### src/rtl/m_ext_pkg.sv
// Shared definitions for the M-extension divide unit: operation encoding,
// divider FSM states and the default operand width.
package m_ext_pkg;

    localparam int unsigned XlenDefault = 32;

    // Matches funct3[1:0] of the RV32M divide instructions.
    typedef enum logic [1:0] {
        OpDiv  = 2'b00,
        OpDivu = 2'b01,
        OpRem  = 2'b10,
        OpRemu = 2'b11
    } div_op_e;

    typedef enum logic [2:0] {
        StIdle  = 3'd0,
        StShift = 3'd1,
        StSub   = 3'd2,
        StFix   = 3'd3,
        StDone  = 3'd4
    } div_state_e;

    function automatic logic op_is_signed(input div_op_e op);
        return (op == OpDiv) || (op == OpRem);
    endfunction

    function automatic logic op_is_rem(input div_op_e op);
        return (op == OpRem) || (op == OpRemu);
    endfunction

endpackage

### src/rtl/divu_core.sv
// Unsigned restoring-division datapath. Holds the accumulator, a shifting copy
// of the dividend, the divisor and the quotient; iteration count lives in the
// controlling sequencer.
module divu_core
    import m_ext_pkg::*;
#(
    parameter int unsigned XLEN = XlenDefault
) (
    input  logic            clk,
    input  logic            rst,
    input  logic            load,
    input  logic            shift_en,
    input  logic            sub_en,
    input  logic [XLEN-1:0] dividend,
    input  logic [XLEN-1:0] divisor,
    output logic [XLEN-1:0] quotient,
    output logic [XLEN-1:0] remainder
);

    logic [XLEN:0]   acc_q, acc_d;
    logic [XLEN-1:0] dvd_q, dvd_d;
    logic [XLEN-1:0] dvs_q, dvs_d;
    logic [XLEN-1:0] quo_q, quo_d;
    logic [XLEN:0]   diff;
    logic            fits;

    // Trial subtraction of the divisor from the accumulator.
    always_comb begin
        diff = acc_q - {1'b0, dvs_q};
        fits = acc_q >= {1'b0, dvs_q};
    end

    // Next-state for load, shift and conditional-subtract steps.
    always_comb begin
        acc_d = acc_q;
        dvd_d = dvd_q;
        dvs_d = dvs_q;
        quo_d = quo_q;
        if (load) begin
            acc_d = '0;
            dvd_d = dividend;
            dvs_d = divisor;
            quo_d = '0;
        end else if (shift_en) begin
            // The accumulator MSB is always clear before a shift, so nothing is lost.
            {acc_d, dvd_d} = {acc_q[XLEN-1:0], dvd_q, 1'b0};
            quo_d          = {quo_q[XLEN-2:0], 1'b0};
        end else if (sub_en && fits) begin
            acc_d = diff;
            quo_d = {quo_q[XLEN-1:1], 1'b1};
        end
    end

    // Datapath registers.
    always_ff @(posedge clk or posedge rst) begin
        if (rst) begin
            acc_q <= '0;
            dvd_q <= '0;
            dvs_q <= '0;
            quo_q <= '0;
        end else begin
            acc_q <= acc_d;
            dvd_q <= dvd_d;
            dvs_q <= dvs_d;
            quo_q <= quo_d;
        end
    end

    assign quotient  = quo_q;
    assign remainder = acc_q[XLEN-1:0];

endmodule

### src/rtl/div_sequencer.sv
// Iterative RV32M divider: sign handling, divide-by-zero / overflow shortcuts
// and the SHIFT/SUB/FIX sequencing FSM around the unsigned divu_core.
module div_sequencer
    import m_ext_pkg::*;
#(
    parameter int unsigned XLEN = XlenDefault
) (
    input  logic            clk,
    input  logic            rst,
    input  logic            start,
    input  logic [1:0]      op,
    input  logic [XLEN-1:0] rs1,
    input  logic [XLEN-1:0] rs2,
    input  logic            kill,
    output logic            ready,
    output logic            done,
    output logic [XLEN-1:0] result
);

    localparam int unsigned    CntW     = $clog2(XLEN);
    localparam logic [CntW-1:0] LastIter = CntW'(XLEN - 1);
    localparam logic [XLEN-1:0] MinInt   = {1'b1, {(XLEN - 1) {1'b0}}};

    div_state_e      state_q, state_d;
    div_op_e         op_in, op_q;
    logic            neg_quo_q, neg_rem_q;
    logic [CntW-1:0] cnt_q;
    logic [XLEN-1:0] result_q;

    logic            in_signed, accept, div_zero, overflow, special;
    logic [XLEN-1:0] abs1, abs2, special_res;
    logic [XLEN-1:0] quotient, remainder, quo_fix, rem_fix, fix_res;
    logic            load, shift_en, sub_en;

    // Request decode: operand magnitudes and the no-iteration special cases.
    always_comb begin
        op_in     = div_op_e'(op);
        in_signed = op_is_signed(op_in);
        accept    = (state_q == StIdle) && start && !kill;
        div_zero  = (rs2 == '0);
        overflow  = in_signed && (rs1 == MinInt) && (rs2 == '1);
        special   = div_zero || overflow;
        abs1      = (in_signed && rs1[XLEN-1]) ? -rs1 : rs1;
        abs2      = (in_signed && rs2[XLEN-1]) ? -rs2 : rs2;
        if (div_zero) begin
            special_res = op_is_rem(op_in) ? rs1 : '1;
        end else begin
            // Signed overflow: quotient is rs1 itself (-2^(XLEN-1)), remainder 0.
            special_res = op_is_rem(op_in) ? '0 : rs1;
        end
    end

    // Sign fix-up of the unsigned core results.
    always_comb begin
        quo_fix = neg_quo_q ? -quotient : quotient;
        rem_fix = neg_rem_q ? -remainder : remainder;
        fix_res = op_is_rem(op_q) ? rem_fix : quo_fix;
    end

    // FSM state register.
    always_ff @(posedge clk or posedge rst) begin
        if (rst) begin
            state_q <= StIdle;
        end else begin
            state_q <= state_d;
        end
    end

    // FSM next-state; kill aborts from any busy state.
    always_comb begin
        state_d = state_q;
        if (kill && (state_q != StIdle)) begin
            state_d = StIdle;
        end else begin
            case (state_q)
                StIdle:  if (accept) state_d = special ? StDone : StShift;
                StShift: state_d = StSub;
                StSub:   state_d = (cnt_q == LastIter) ? StFix : StShift;
                StFix:   state_d = StDone;
                StDone:  state_d = StIdle;
                default: state_d = StIdle;
            endcase
        end
    end

    // FSM outputs and datapath controls.
    always_comb begin
        ready    = (state_q == StIdle);
        done     = (state_q == StDone) && !kill;
        load     = accept;
        shift_en = (state_q == StShift) && !kill;
        sub_en   = (state_q == StSub) && !kill;
    end

    // Captured request attributes, iteration counter and result register.
    always_ff @(posedge clk or posedge rst) begin
        if (rst) begin
            op_q      <= OpDiv;
            neg_quo_q <= 1'b0;
            neg_rem_q <= 1'b0;
            cnt_q     <= '0;
            result_q  <= '0;
        end else begin
            if (accept) begin
                op_q      <= op_in;
                neg_quo_q <= in_signed && (rs1[XLEN-1] ^ rs2[XLEN-1]);
                neg_rem_q <= in_signed && rs1[XLEN-1];
                cnt_q     <= '0;
                if (special) begin
                    result_q <= special_res;
                end
            end
            if (sub_en && (cnt_q != LastIter)) begin
                cnt_q <= cnt_q + 1'b1;
            end
            if ((state_q == StFix) && !kill) begin
                result_q <= fix_res;
            end
        end
    end

    assign result = result_q;

    divu_core #(
        .XLEN(XLEN)
    ) u_core (
        .clk       (clk),
        .rst       (rst),
        .load      (load),
        .shift_en  (shift_en),
        .sub_en    (sub_en),
        .dividend  (abs1),
        .divisor   (abs2),
        .quotient  (quotient),
        .remainder (remainder)
    );

endmodule

### config.mk
export PLATFORM = ihp-sg13g2
export DESIGN_NAME = div_sequencer
export DESIGN_NICKNAME = d
export VERILOG_FILES = /design/src/rtl/m_ext_pkg.sv /design/src/rtl/divu_core.sv /design/src/rtl/div_sequencer.sv
export SDC_FILE = /design/constraint.sdc
export NUM_CORES = 1
export LEC_CHECK = 0
export BUFFER_PORTS_ARGS = -buffer_cell sg13g2_buf_2
export CAP_MARGIN = 20
export CORE_MARGIN = 25
export CORE_UTILIZATION = 40
export CTS_BUF_LIST = sg13g2_buf_4
export DETAILED_ROUTE_END_ITERATION = 7
export PLACE_DENSITY_LB_ADDON = 0.08
export SYNTH_ARGS = -nofsm -noshare
export SYNTH_HDL_FRONTEND = slang
export SYNTH_SLANG_ARGS = --single-unit
### constraint.sdc
create_clock -name clk -period 7.5 [get_ports clk]
set_clock_uncertainty 0.05 [all_clocks]
set_input_delay 0 -clock clk [delete_from_list [all_inputs] [get_ports clk]]
set_output_delay 0 -clock clk [all_outputs]
set_load 0.02 [all_outputs]
# Yosys cells after proc, flatten, opt, wreduce, memory -nomap -nowiden
# Index checks and enable logic that the tools add are counted.
[classes]
addsub = 6
n_bitwise = 1
n_shift = 0
mux = 26
order_cmp = 1
n_mul = 0
div_mod_pow = 0
n_reduce_logical = 29
eq_ne = 13
[op_table]
columns = ["operator", "count"]
rows = [
  ["$mux W32", 15],
  ["$neg A32 Y32", 4],
  ["$mux W33", 3],
  ["$eq A32 B32 Y1 const B", 2],
  ["$ge A33 B32 Y1", 1],
  ["$sub A33 B32 Y33", 1],
  ["$logic_not A32 Y1", 1],
  ["$logic_and A1 B1 Y1", 14],
  ["$pmux W3 S4", 1],
  ["$mux W5", 2],
  ["$mux W3", 3],
  ["$eq A2 B2 Y1 const B", 4],
  ["$reduce_bool A2 Y1", 4],
  ["$eq A3 B2 Y1 const B", 2],
  ["$reduce_bool A3 Y1", 2],
  ["$add A5 B1 Y5 const B", 1],
  ["$eq A5 B5 Y1 const B", 1],
  ["$ne A5 B5 Y1 const B", 1],
  ["$logic_or A1 B1 Y1", 4],
  ["$eq A3 B1 Y1 const B", 1],
  ["$eq A3 B3 Y1 const B", 1],
  ["$logic_not A3 Y1", 1],
  ["$ne A3 B1 Y1 const B", 1],
  ["$logic_not A2 Y1", 1],
  ["other kinds (5)", 5],
]
[totals]
latchBits = 0
mem_count = 0
reg_bits = 173
elab_cells = 87
ram_bits = 0
romBits = 0

# Logic depth before layout (Yosys ltp)
# Gate-level depths: netlist (run 1).
[depth]
depth_word = 9
mapped_depth = 19
depth_no_buf = 13

# Cells and area by module
# A second synthesis (run 1) with hierarchy kept.
[unflattened]
hier_cells = 1750
hier_area_um2 = 23655.3
[by_module_without_submodules]
columns = ["module", "cells_each", "n_inst", "area_per_inst_um2", "seq_area_each_um2"]
rows = [
  ["divu_core", 972, 1, 14119.4, 6319.6],
  ["div_sequencer", 778, 1, 9535.9, 2106.5],
]

# Worst setup path before layout (run 1)
# OpenSTA, ideal clock, no wires.
[synth_path]
path_type = "flip-flop to flip-flop"
start = "reg u_core.acc_q[3]"
end = "reg result_q[31], in the netlist result[31]"
synth_period_minus_slack_ns = 2.345
setup_time_ns = 0.126
slack_ns = 5.155
path_stages_with_launch = 20
arrival_time_ns = 2.169
cell_sequence = "dfrbpq_1 > buf_4 > nor4_2 > nand4_1 > buf_2 > nor4_2 > nand3_1 > buf_2 > or3_1 > buf_1 > nand3b_1 > buf_2 > or4_1 > buf_1 > nor3_1 > nor2b_1 > nand2b_1 > xnor2_1 > a22oi_1 > nand3_1"
[synth_via]
elab_chain_cells = 4
[synth_lines]
columns = ["item", "line_no", "source"]
rows = [
  ["start: declaration", "divu_core.sv:20", "logic [XLEN:0] acc_q, acc_d;"],
  ["start signal: assignment", "divu_core.sv:57", "acc_q <= '0;"],
  ["start signal: assignment", "divu_core.sv:62", "acc_q <= acc_d;"],
  ["$neg A32 Y32", "div_sequencer.sv:56", "rem_fix = neg_rem_q ? -remainder : remainder;"],
  ["$mux W32", "div_sequencer.sv:56", ""],
  ["$mux W32", "div_sequencer.sv:57", "fix_res = op_is_rem(op_q) ? rem_fix : quo_fix;"],
  ["$mux W32", "div_sequencer.sv:116", "if ((state_q == StFix) && !kill) begin"],
  ["end signal: assignment", "div_sequencer.sv:110", "result_q <= special_res;"],
  ["end signal: assignment", "div_sequencer.sv:117", "result_q <= fix_res;"],
  ["end: declaration", "div_sequencer.sv:28", "logic [XLEN-1:0] result_q;"],
]
# Every way passes these cells.
# A chain may end at the register's enable or synchronous reset.

# Worst setup path in the final report (run 1)
[layout_path]
start = "reg u_core.acc_q[0]"
end = "reg u_core.acc_q[14]"
[layout_via]
elab_chain_cells = 4
word_cells_on_any_way = 7
[layout_lines]
columns = ["item", "line_no", "source"]
rows = [
  ["$sub A33 B32 Y33", "divu_core.sv:29", "diff = acc_q - {1'b0, dvs_q};"],
  ["$mux W33", "divu_core.sv:48", "end else if (sub_en && fits) begin"],
  ["$mux W33", "divu_core.sv:44", "end else if (shift_en) begin"],
  ["$mux W33", "divu_core.sv:39", "if (load) begin"],
]
# Parallel ways exist; a longest one is shown, timed or not. The select of a mux whose other input is x is not followed.

==> summary.md, run 1 <==
| Metric | Value |
|---|---|
| Max-fanout violation count | `1` |
| Clock slew at reported path FFs | `approximately 50 ps` |
| Worst-Margin Slew | `roughly 750 ps` |
| Starting Density | `between 40% and 50%` |
| First-pass GRT wire length | `84400 µm` |
| Setup crit end kind | `flip-flop` |
| Reg2Reg Setup Slack | `around 4600 ps` |
| Count of final setup violators | `0` |
| Setup TNS | `0 ps` |
| Placed Cells | `about 1.7k` |
| Post-synthesis xor/xnor area fraction | `11.2%` |
| Compound-gate portion of the synthesized area | `approximately 18%` |
| WL Metal2 | `between 20000 and 30000 µm` |
| Die Width | `approximately 290 µm` |
| Cts repair resizes | `0` |
| Critical path class | `reg -> reg` |
| Failing checks | `max-fanout violations` |
| Post-synthesis simple-gate area fraction | `22.4%` |
| Ys flop type | `dfrbpq_1` |
| CTS H-tree lvls | `5` |
| Worst R2R Start | `u_core.acc_q[0]$_DFFE_PP0P_` |
| Syn_nets | `approximately 1.8k` |
| PnR worst setup slack | `between 4000 and 5000 ps` |
| Ports | `104` |
| Hold WS | `150 ps` |
| Number of distinct library cells after synthesis | `37` |
| Critical path startpoint category | `flip-flop` |
| Footprint of the multi-input gates | `12500 µm²` |
| HP Start | `op[1]` |
| Slowest Stage Delay on Critical Path | `between 200 and 300 ps` |
| Nets@finish | `a little under 2k` |
| Top cells by area, synth | `dfrbpq_1, o21ai_1, xnor2_1` |
| DRC | `0` |
| Root Buffer | `buf_4` |
| R2R depth | `16` |
| Outcome | `complete, but fails checks` |
| DP Worst Slack | `4570 ps` |
| Synth-to-Final Area Change | `10.5%` |
| Overall power | `between 4000 and 5000 µW` |
| TritonCTS clock tree | `built` |
| CP cell instances | `buf_1 -> nor2b_1 -> a221oi_1 -> o21ai_1 -> a21o_1 -> a21oi_1 -> or4_1 -> a221oi_1 -> nor3_1 -> a221oi_1 -> nand2b_1 -> buf_1 -> buf_1 -> nor2_1 -> xnor2_1 -> a21oi_1` |
| WL/cell | `a little under 30 µm` |
| Average size of a mapped cell | `approximately 14 µm²` |
| Die ar. | `about 85000 µm²` |
| Maxcap violations | `0` |
| Gate Count Post-Synth | `1721` |
| Worst Path Arrival | `3180 ps` |
| Final Critical Period | `between 2000 and 3000 ps` |
| Flops & latches, synth | `roughly 170` |
| GRT Total Usage | `about 8.5%` |
| Clk Latency, worst-skew pair | `around 400 ps` |
| Worst hold path depth | `3` |
| Peak supply drop | `3.21 mV` |
| TritonRoute pass-1 iters | `5` |
| Via count | `roughly 12k` |
| Layout Cells excl Fill | `about 1.9k` |
| Cell taking the most area after synthesis | `dfrbpq_1` |
| Post-CTS setup buffer count | `0` |
| Longest Clk Path Bufs | `3` |
| Total gr overflow | `0` |
| Max_slew headroom | `70.1%` |
| RSZ-0062 raised after global routing | `no` |
| Largest family of logic cells by synthesized area | `simple AND/OR/NAND/NOR gates` |
| Worst hold endpoint | `op_q[1]$_DFFE_PP0P_` |
| Power density cells | `165 nW/µm²` |
| Critical path required time | `around 7700 ps` |
| FMAX | `~340 MHz` |
| Largest net degree at the start of global routing | `17` |
| Vias in the first global route | `between 10k and 15k` |
| Seq. cell area | `approximately 8400 µm²` |
| DR WL Metal3 | `26200 µm` |
| Filler cell count | `around 3.6k` |
| Site row count | `63` |
| CTS buffer count | `about 50` |
| Slew Viols, Final | `0` |
| Fraction of the yosys area taken by sequential cells | `approximately 36%` |
| Critical Path Slowest Stage Cell | `o21ai_1` |
| Core Region | `around 57000 µm²` |
| DRT antenna net count | `0` |
| HP Class | `in -> reg` |
| Routed wire length | `about 55000 µm` |
| Diodes inserted | `0` |
| Reg-to-reg endpoint | `u_core.acc_q[14]$_DFFE_PP0P_` |
| Clk sinks | `172` |
| Input/output buffers | `between 100 and 150` |
| Hold_buf cts | `99` |
| Synth warn | `1` |
| Syn Std Cell Area | `23300 µm²` |
| Tapcells | `0` |
| Final hold vios | `0` |
| Initial antenna violation count | `0` |
| Mux cell area share after synthesis | `roughly 2.2%` |
| Final HPWL DP | `43500 µm` |
| Yosys top cell area share | `between 30% and 40%` |
| Initial DRC count | `~570` |
| RD Place Congestion | `0.491` |
| Leak | `2.08 µW` |
| Vias per Instance | `around 6.3` |
| Die Height | `~290 µm` |
| Crit path max fanout | `8` |
| Metal4 WL | `between 800 and 900 µm` |
| Crit path buf inv count | `3` |
| Crit share post-route | `between 30% and 40%` |
| Cell family with most CP delay | `compound AO/OA/AOI/OAI gates` |
| Share of cells above drive strength 1 | `around 8.8%` |
==> synth_stat cells, types with 2 or more instances <==
library cell,n
a21o_1,10
a21oi_1,134
a221oi_1,11
a22oi_1,38
and2_1,42
and3_1,3
and4_1,3
buf_1,178
buf_2,31
buf_4,10
buf_8,7
dfrbpq_1,172
inv_1,81
mux2_1,28
nand2_1,164
nand2_2,2
nand2b_1,41
nand3_1,52
nand3b_1,7
nand4_1,26
nor2_1,110
nor2b_1,45
nor3_1,36
nor3_2,3
nor4_1,14
nor4_2,6
o21ai_1,246
or2_1,17
or3_1,12
or4_1,8
xnor2_1,129
xor2_1,50
==> per-stage QoR <==
| step | instance area (µm²) | util (%) |
|---|---|---|
| CTS | 25700 | 44.9 |
| floorplan | 23300 | - |
| global route | 25700 | 44.9 |
| finish | 25700 | 44.9 |
| global placement | 23300 | 40.7 |
| detailed placement | 23300 | 40.7 |
==> flip-flops by register name (all words and copies together), names as in the netlist <==
register and count:
neg_quo_q 1, state_q 3, result 32, u_core.quotient 32
u_core.dvs_q 32, u_core.dvd_q 32, u_core.acc_q 33, neg_rem_q 1
op_q 1, cnt_q 5
==> area by class of cell <==
type	count	area share, %
multi-input combinational	1241	48.5
inverter	81	1.71
clock inverter	12	0.254
clock buffer	49	2.76
sequential	172	32.8
timing repair buffer	346	14.0
==> tightest hold or removal path, stage by stage <==
cell           delay (ps)
dlygate4sd3_1         340
buf_2                 100
mux2_1                100
==> power breakdown <==
part,switching [µW],total (µW),internal [µW]
Clock,254,501,244
Sequential,247,1940,1690
Combinational,1030,1790,764
Total,1530,4240,2700
==> logic make-up after synthesis <==
family | after synthesis
flip-flops | 172
AO/OA/AOI/OAI | 440
multiplexers | 28
XOR/XNOR | 179
AND/OR/NAND/NOR | 594
buffers and inverters | 308
==> worst max-delay path by stage <==
| stage | from | to | cells after the start |
|---|---|---|---|
| finish | u_core.acc_q[0]$_DFFE_PP0P_ | u_core.acc_q[14]$_DFFE_PP0P_ | 16 |
| global route | u_core.acc_q[0]$_DFFE_PP0P_ | u_core.acc_q[16]$_DFFE_PP0P_ | 16 |
| floorplan | rst | cnt_q[0]$_DFFE_PP0P_ | 1 |
| global placement | rs2[0] | result[18]$_DFFE_PP0P_ | 15 |
| detailed placement | rs2[0] | result[18]$_DFFE_PP0P_ | 15 |
| CTS | u_core.acc_q[0]$_DFFE_PP0P_ | u_core.acc_q[20]$_DFFE_PP0P_ | 16 |
==> routing by layer <==
metal | track usage (%) | share of wire, % | vias to the layer above
Metal1 | - | - | 6195
Metal2 | 20.0 | 51 | 5632
Metal3 | 14.6 | 47 | 138
Metal4 | 0 | 1.6 | 0
Metal5 | 0 | 0 | -
==> layout by cell type (no fill, tap or decap) <==
master and n:
o21ai_1 246, nand2_2 2, dlygate4sd3_1 99, a21oi_2 1
nand3b_1 7, xnor2_1 129, buf_2 103, nand4_1 26
nor3_1 36, and2_1 42, nand2b_1 41, nor4_1 14
mux2_1 28, a21o_1 10, and4_2 1, xor2_1 50
or2_2 1, nor3_2 3, or4_1 8, nand2_1 164
a21oi_1 134, or3_1 12, inv_1 93, nor2_1 110
buf_1 144, buf_4 49, or2_1 17, and3_1 3
and4_1 3, nor4_2 6, nor2b_1 45, nor2b_2 1
a221oi_1 11, a22oi_1 38, nand3_1 52, dfrbpq_1 172
(Power assumes the default switching activity.)
==> inputs of run 2 (changes only) <==
==> constraint.sdc (replaced) <==
create_clock -name clk -period 2.87 [get_ports clk]
set_clock_uncertainty 0.05 [all_clocks]
set_input_delay 0 -clock clk [delete_from_list [all_inputs] [get_ports clk]]
set_output_delay 0 -clock clk [all_outputs]
set_load 0.02 [all_outputs]
==> summary.md, run 2 (synthesis results as in run 1) <==
| Metric | Value |
|---|---|
| Die ar. | `84800 µm² (unchanged)` |
| Layout Cells excl Fill | `1948 (+2.5%)` |
| PnR worst setup slack | `179 ps (-4370 ps)` |
| CTS buffer count | `49 (unchanged)` |
| Clk sinks | `172 (unchanged)` |
| Max-fanout violation count | `1 (unchanged)` |
| Site row count | `63 (unchanged)` |
| Via count | `12.1k (+0.84%)` |
| Vias in the first global route | `12.6k (+1.3%)` |
| DRT antenna net count | `0 (unchanged)` |
| Cell family with most CP delay | `simple AND/OR/NAND/NOR gates` |
| Final HPWL DP | `44700 µm (+2.8%)` |
| Crit path max fanout | `8 (unchanged)` |
| HP Class | `in -> reg` |
| Synth-to-Final Area Change | `12.3%` |
| Die Height | `291 µm (unchanged)` |
| TritonCTS clock tree | `built` |
| Diodes inserted | `0 (unchanged)` |
| Ports | `104 (unchanged)` |
| Nets@finish | `2008 (+2.4%)` |
| Post-route cell area | `26200 µm² (+1.7%)` |
| Critical path class | `in -> reg` |
| Count of final setup violators | `0 (unchanged)` |
| Largest register FFs | `33 (unchanged)` |
| Share of cells above drive strength 1 | `9.29% (+0.51 points)` |
| Longest Clk Path Bufs | `3 (unchanged)` |
| Tapcells | `0 (unchanged)` |
| Clk Latency, worst-skew pair | `410 ps (about the same)` |
| DP Area | `23700 µm² (+1.4%)` |
| Power density cells | `427 nW/µm² (+160%)` |
| Final Critical Period | `approximately 2700 ps` |
| Max_slew headroom | `79.7% (+9.6 points)` |
| Core Region | `57300 µm² (unchanged)` |
| Input/output buffers | `103 (unchanged)` |
| Commonest cells after routing, fill and taps aside | `o21ai_1, buf_1, dfrbpq_1, nand2_1, a21oi_1` |
| Setup crit end kind | `flip-flop` |
| Setup TNS | `0 ps (unchanged)` |
| GRT Total Usage | `8.73% (+0.22 points)` |
| Critical path required time | `3090 ps (-4640 ps)` |
| Reg with most FFs | `u_core.acc_q` |
| DP Worst Slack | `95.2 ps (-4470 ps)` |
| Total gr overflow | `0 (unchanged)` |
| FMAX | `around 370 MHz` |
| Final hold vios | `0 (unchanged)` |
| Overall power | `11200 µW (+160%)` |
| Failing checks | `max-fanout violations` |
| Initial antenna violation count | `0 (unchanged)` |
| Starting Density | `40.7% (unchanged)` |
| Commonest non-fill, non-tap cell in the layout | `o21ai_1` |
| Placed Cells | `1780 (+2.2%)` |
| Leak | `2.06 µW (-0.91%)` |
| CP cell instances | `dlygate4sd3_1 -> buf_2 -> or3_1 -> nor4_2 -> nand4_1 -> nor4_2 -> nand2b_1 -> nor3_2 -> nand3_1 -> buf_4 -> or2_1 -> nand2_1 -> buf_4 -> buf_1 -> o21ai_1 -> o21ai_1` |
| Critical Path Slowest Stage Cell | `dlygate4sd3_1` |
| Vias per Instance | `6.19 (-1.6%)` |
| Critical path startpoint category | `input port` |
| Worst Path Arrival | `2910 ps (-270 ps)` |
| Outcome | `complete, but fails checks` |
| TritonRoute pass-1 iters | `5 (unchanged)` |
| Largest net degree at the start of global routing | `17 (unchanged)` |
| Peak supply drop | `8.74 mV (+170%)` |
| Crit share post-route | `a little over nine tenths` |
| Worst-Margin Slew | `509 ps (-241 ps)` |
| Die Width | `291 µm (unchanged)` |
| Root Buffer | `buf_4` |
| Crit path buf inv count | `5 (+2)` |
| CTS H-tree lvls | `5 (unchanged)` |
| WL/cell | `29.0 µm (-0.51%)` |
| Slew Viols, Final | `0 (unchanged)` |
| First-pass GRT wire length | `86200 µm (+2.1%)` |
| Maxcap violations | `0 (unchanged)` |
| Cts repair resizes | `0 (unchanged)` |
| Slowest Stage Delay on Critical Path | `360 ps (+90 ps)` |
| RSZ-0062 raised after global routing | `no` |
| RD Place Congestion | `0.494 (+0.45%)` |
| DRC | `0 (unchanged)` |
| Initial DRC count | `516 (-10%)` |
| Routed wire length | `56500 µm (+2.0%)` |
| Clock slew at reported path FFs | `50 ps (about the same)` |
==> run 2: path summary, 6_finish.rpt <==
path	from	endpoint	slack (ps)	cells past startpoint
max in group asynchronous	rst	u_core.acc_q[18]$_DFFE_PP0P_	1630	7
worst min register to register	u_core.dvd_q[0]$_DFFE_PP0P_	u_core.dvd_q[0]$_DFFE_PP0P_	250	2
worst min-delay path	rs2[0]	u_core.dvs_q[0]$_DFFE_PP0P_	150	3
worst max-delay path	rs2[0]	result[18]$_DFFE_PP0P_	180	16
min in group asynchronous	rst	u_core.acc_q[32]$_DFFE_PP0P_	210	3
worst max register to register	u_core.dvs_q[22]$_DFFE_PP0P_	u_core.acc_q[18]$_DFFE_PP0P_	260	15
==> run 2: what timing repair did <==
action | 4_1_cts | 5_1_grt
hold buffers | 102 | 0
setup endpoints to repair | 0 | 18
endpoints found under the hold margin | 109 | 0
setup buffers | 0 | 5
==> run 2: cell type report <==
class | instances | area, µm²
Fill cell | 3566 | 31100
Multi-Input combinational cell | 1241 | 12500
Sequential cell | 172 | 8430
Timing Repair Buffer | 393 | 4020
Clock buffer | 49 | 711
Inverter | 81 | 443
Clock inverter | 12 | 65.3
==> run 2: worst min-delay path: cells and delay by family <==
| family | cells | cell delay [ps] |
|---|---|---|
| mux | 1 | 100 |
| buf+inv | 2 | 450 |
==> run 2: per-stage QoR <==
stage	hold WS (ps)	utilization [%]
2_1_floorplan	79.2	-
3_3_place_gp	174	41.3
3_5_place_dp	168	41.3
4_1_cts	128	45.6
5_1_grt	103	45.7
6_report	149	45.7
==> run 2: report_power, final <==
part           switching (µW)  internal, µW
logic                    2750          2070
clock network             670           639
registers                 605          4430
total                    4020          7140
==> run 2: per-layer routing <==
metal,GRT usage (%),vias up,wire length [µm]
Metal3,14.9,205,26300
Metal5,0,-,67
Metal2,20.6,5582,28900
Metal4,0,4,1210
Metal1,-,6274,-
==> inputs of run 3 (changes only) <==
--- a/config.mk
+++ b/config.mk
@@ -9,9 +9,10 @@
 export CAP_MARGIN = 20
 export CORE_MARGIN = 25
 export CORE_UTILIZATION = 40
-export CTS_BUF_LIST = sg13g2_buf_4
+export CTS_BUF_LIST = sg13g2_buf_16
 export DETAILED_ROUTE_END_ITERATION = 7
 export PLACE_DENSITY_LB_ADDON = 0.08
+export SLEW_MARGIN = 10
 export SYNTH_ARGS = -nofsm -noshare
 export SYNTH_HDL_FRONTEND = slang
 export SYNTH_SLANG_ARGS = --single-unit
==> summary.md, run 3 (synthesis results as in run 1) <==
| Metric | Value |
|---|---|
| Reg-to-reg endpoint | `u_core.acc_q[23]$_DFFE_PP0P_` |
| HP Class | `reg -> reg` |
| Die Height | `291 µm (unchanged)` |
| Critical path class | `in -> reg` |
| Share of cells above drive strength 1 | `9.56% (+0.27 points)` |
| Critical path startpoint category | `input port` |
| Largest register FFs | `33 (unchanged)` |
| Critical path required time | `2980 ps (-110 ps)` |
| Placed Cells | `1780 (unchanged)` |
| Starting Density | `40.7% (unchanged)` |
| R2R depth | `15 (unchanged)` |
| Core Region | `57300 µm² (unchanged)` |
| Longest Clk Path Bufs | `3 (unchanged)` |
| Via count | `12.0k (-0.46%)` |
| Leak | `2.04 µW (-1.1%)` |
| Worst Path Arrival | `2800 ps (-110 ps)` |
| Max-fanout violation count | `1 (unchanged)` |
| Reg with most FFs | `u_core.acc_q` |
| Layout Cells excl Fill | `1925 (-1.2%)` |
| WL/cell | `29.4 µm (+1.5%)` |
| Count of final setup violators | `0 (unchanged)` |
| Nets@finish | `1985 (-1.1%)` |
| CTS buffer count | `49 (unchanged)` |
| Power density cells | `488 nW/µm² (+14%)` |
| Crit path launch | `rs2[0]` |
| CTS H-tree lvls | `5 (unchanged)` |
| RD Place Congestion | `0.494 (unchanged)` |
| Die Width | `291 µm (unchanged)` |
| Clk Latency, worst-skew pair | `290 ps (-120 ps)` |
| Max_slew headroom | `79.1% (-0.59 points)` |
| Root Buffer | `buf_16` |
| Filler cell count | `3451 (-3.2%)` |
| Commonest cells after routing, fill and taps aside | `o21ai_1, buf_1, dfrbpq_1, nand2_1, a21oi_1` |
| DRC | `0 (unchanged)` |
| Maxcap violations | `0 (unchanged)` |
| Initial antenna violation count | `0 (unchanged)` |
| Synth-to-Final Area Change | `17.2%` |
| Worst R2R Start | `u_core.acc_q[0]$_DFFE_PP0P_` |
| Final Critical Period | `2690 ps (+0.469 ps)` |
| Site row count | `63 (unchanged)` |
| Diodes inserted | `0 (unchanged)` |
| Setup crit end kind | `flip-flop` |
| Peak supply drop | `12.9 mV (+48%)` |
| TritonRoute pass-1 iters | `5 (unchanged)` |
| DRT antenna net count | `0 (unchanged)` |
| Input/output buffers | `103 (unchanged)` |
| Clk sinks | `172 (unchanged)` |
| Worst-Margin Slew | `524 ps (+14.7 ps)` |
| Failing checks | `max-fanout violations` |
| GRT Total Usage | `8.76% (+0.021 points)` |
| Vias in the first global route | `12.4k (-1.3%)` |
| Slew Viols, Final | `0 (unchanged)` |
| Clock slew at reported path FFs | `20 ps (-30 ps)` |
| Outcome | `complete, but fails checks` |
| Hold WS | `244 ps (+94.3 ps)` |
| Reg2Reg Setup Slack | `300 ps (+40 ps)` |
| Post-route cell area | `27300 µm² (+4.3%)` |
| Tapcells | `0 (unchanged)` |
| Ports | `104 (unchanged)` |
| Commonest non-fill, non-tap cell in the layout | `o21ai_1` |
| Total gr overflow | `0 (unchanged)` |
| Final hold vios | `0 (unchanged)` |
| DP Area | `23700 µm² (unchanged)` |
| Worst Setup EP | `result[18]$_DFFE_PP0P_` |
| Crit path max fanout | `8 (unchanged)` |
| Die ar. | `84800 µm² (unchanged)` |
| Routed wire length | `56600 µm (+0.26%)` |
| Vias per Instance | `6.24 (+0.73%)` |
| TritonCTS clock tree | `built` |
| Final HPWL DP | `44700 µm (unchanged)` |
| Setup TNS | `0 ps (unchanged)` |
| Initial DRC count | `502 (-2.7%)` |
| FMAX | `372 MHz (about the same)` |
| Crit share post-route | `93.8% (about the same)` |
| First-pass GRT wire length | `86000 µm (-0.26%)` |
| Largest net degree at the start of global routing | `17 (unchanged)` |
[run 3: worst min path at each step]
stage                              endpoint  slack [ps]  depth (start not counted)                         from
2_1_floorplan           op_q[1]$_DFFE_PP0P_          80                          1                        op[1]
3_3_place_gp                           done         170                          3                         kill
3_5_place_dp         state_q[0]$_DFFE_PP0P_         170                          3                        start
4_1_cts        u_core.dvd_q[19]$_DFFE_PP0P_         230                          4                      rs1[19]
5_1_grt                 op_q[1]$_DFFE_PP0P_         240                          3                        op[1]
6_report        u_core.dvd_q[0]$_DFFE_PP0P_         240                          2  u_core.dvd_q[0]$_DFFE_PP0P_
[run 3: area by class of cell]
type | instances | area (µm²) | share of cell area, %
multi-input combinational | 1241 | 12500 | 45.8
sequential | 172 | 8430 | 30.9
timing repair buffer | 370 | 3630 | 13.3
clock buffer | 49 | 2220 | 8.14
inverter | 81 | 443 | 1.62
clock inverter | 12 | 65.3 | 0.239
[run 3: where the power goes]
group / switching, µW / total (µW) / internal, µW
combinational: 2750 / 4770 / 2020
sequential: 604 / 5050 / 4450
clock: 1010 / 3490 / 2490
[run 3: critical path: stages]
cell and delay (ps):
dlygate4sd3_1 360, buf_2 100, or3_1 220, nor4_2 200, nand4_1 140, buf_2 130
nor4_2 140, nand2b_1 190, nor3_2 220, nand3_1 130, buf_4 110, or2_1 140
nand2_1 150, buf_4 160, buf_1 160, o21ai_1 140, o21ai_1 100
[run 3: metal layers]
| layer | GRT usage [%] | up-vias | share of wire (%) | wire (µm) |
|---|---|---|---|---|
| Metal1 | - | 6236 | - | - |
| Metal2 | 20.7 | 5582 | 51 | 28900 |
| Metal3 | 14.9 | 192 | 47 | 26400 |
| Metal4 | 0 | 0 | 2.3 | 1280 |
| Metal5 | 0 | - | 0 | 0 |
[run 3: what timing repair did]
action	CTS	global route
setup endpoints to repair	0	32
resized for setup	0	1
hold endpoints to repair	102	0
setup buffers	0	7
hold buffers	77	0
[run 3: per-stage QoR]
stage | setup slack (ps) | util [%] | power (µW)
global placement | 113 | 41.3 | 9730
finish | 179 | 47.7 | 13300
floorplan | 525 | - | 8540
CTS | 60.8 | 47.5 | 13400
detailed placement | 95.2 | 41.3 | 9750
global route | -8.21 | 47.7 | 14100
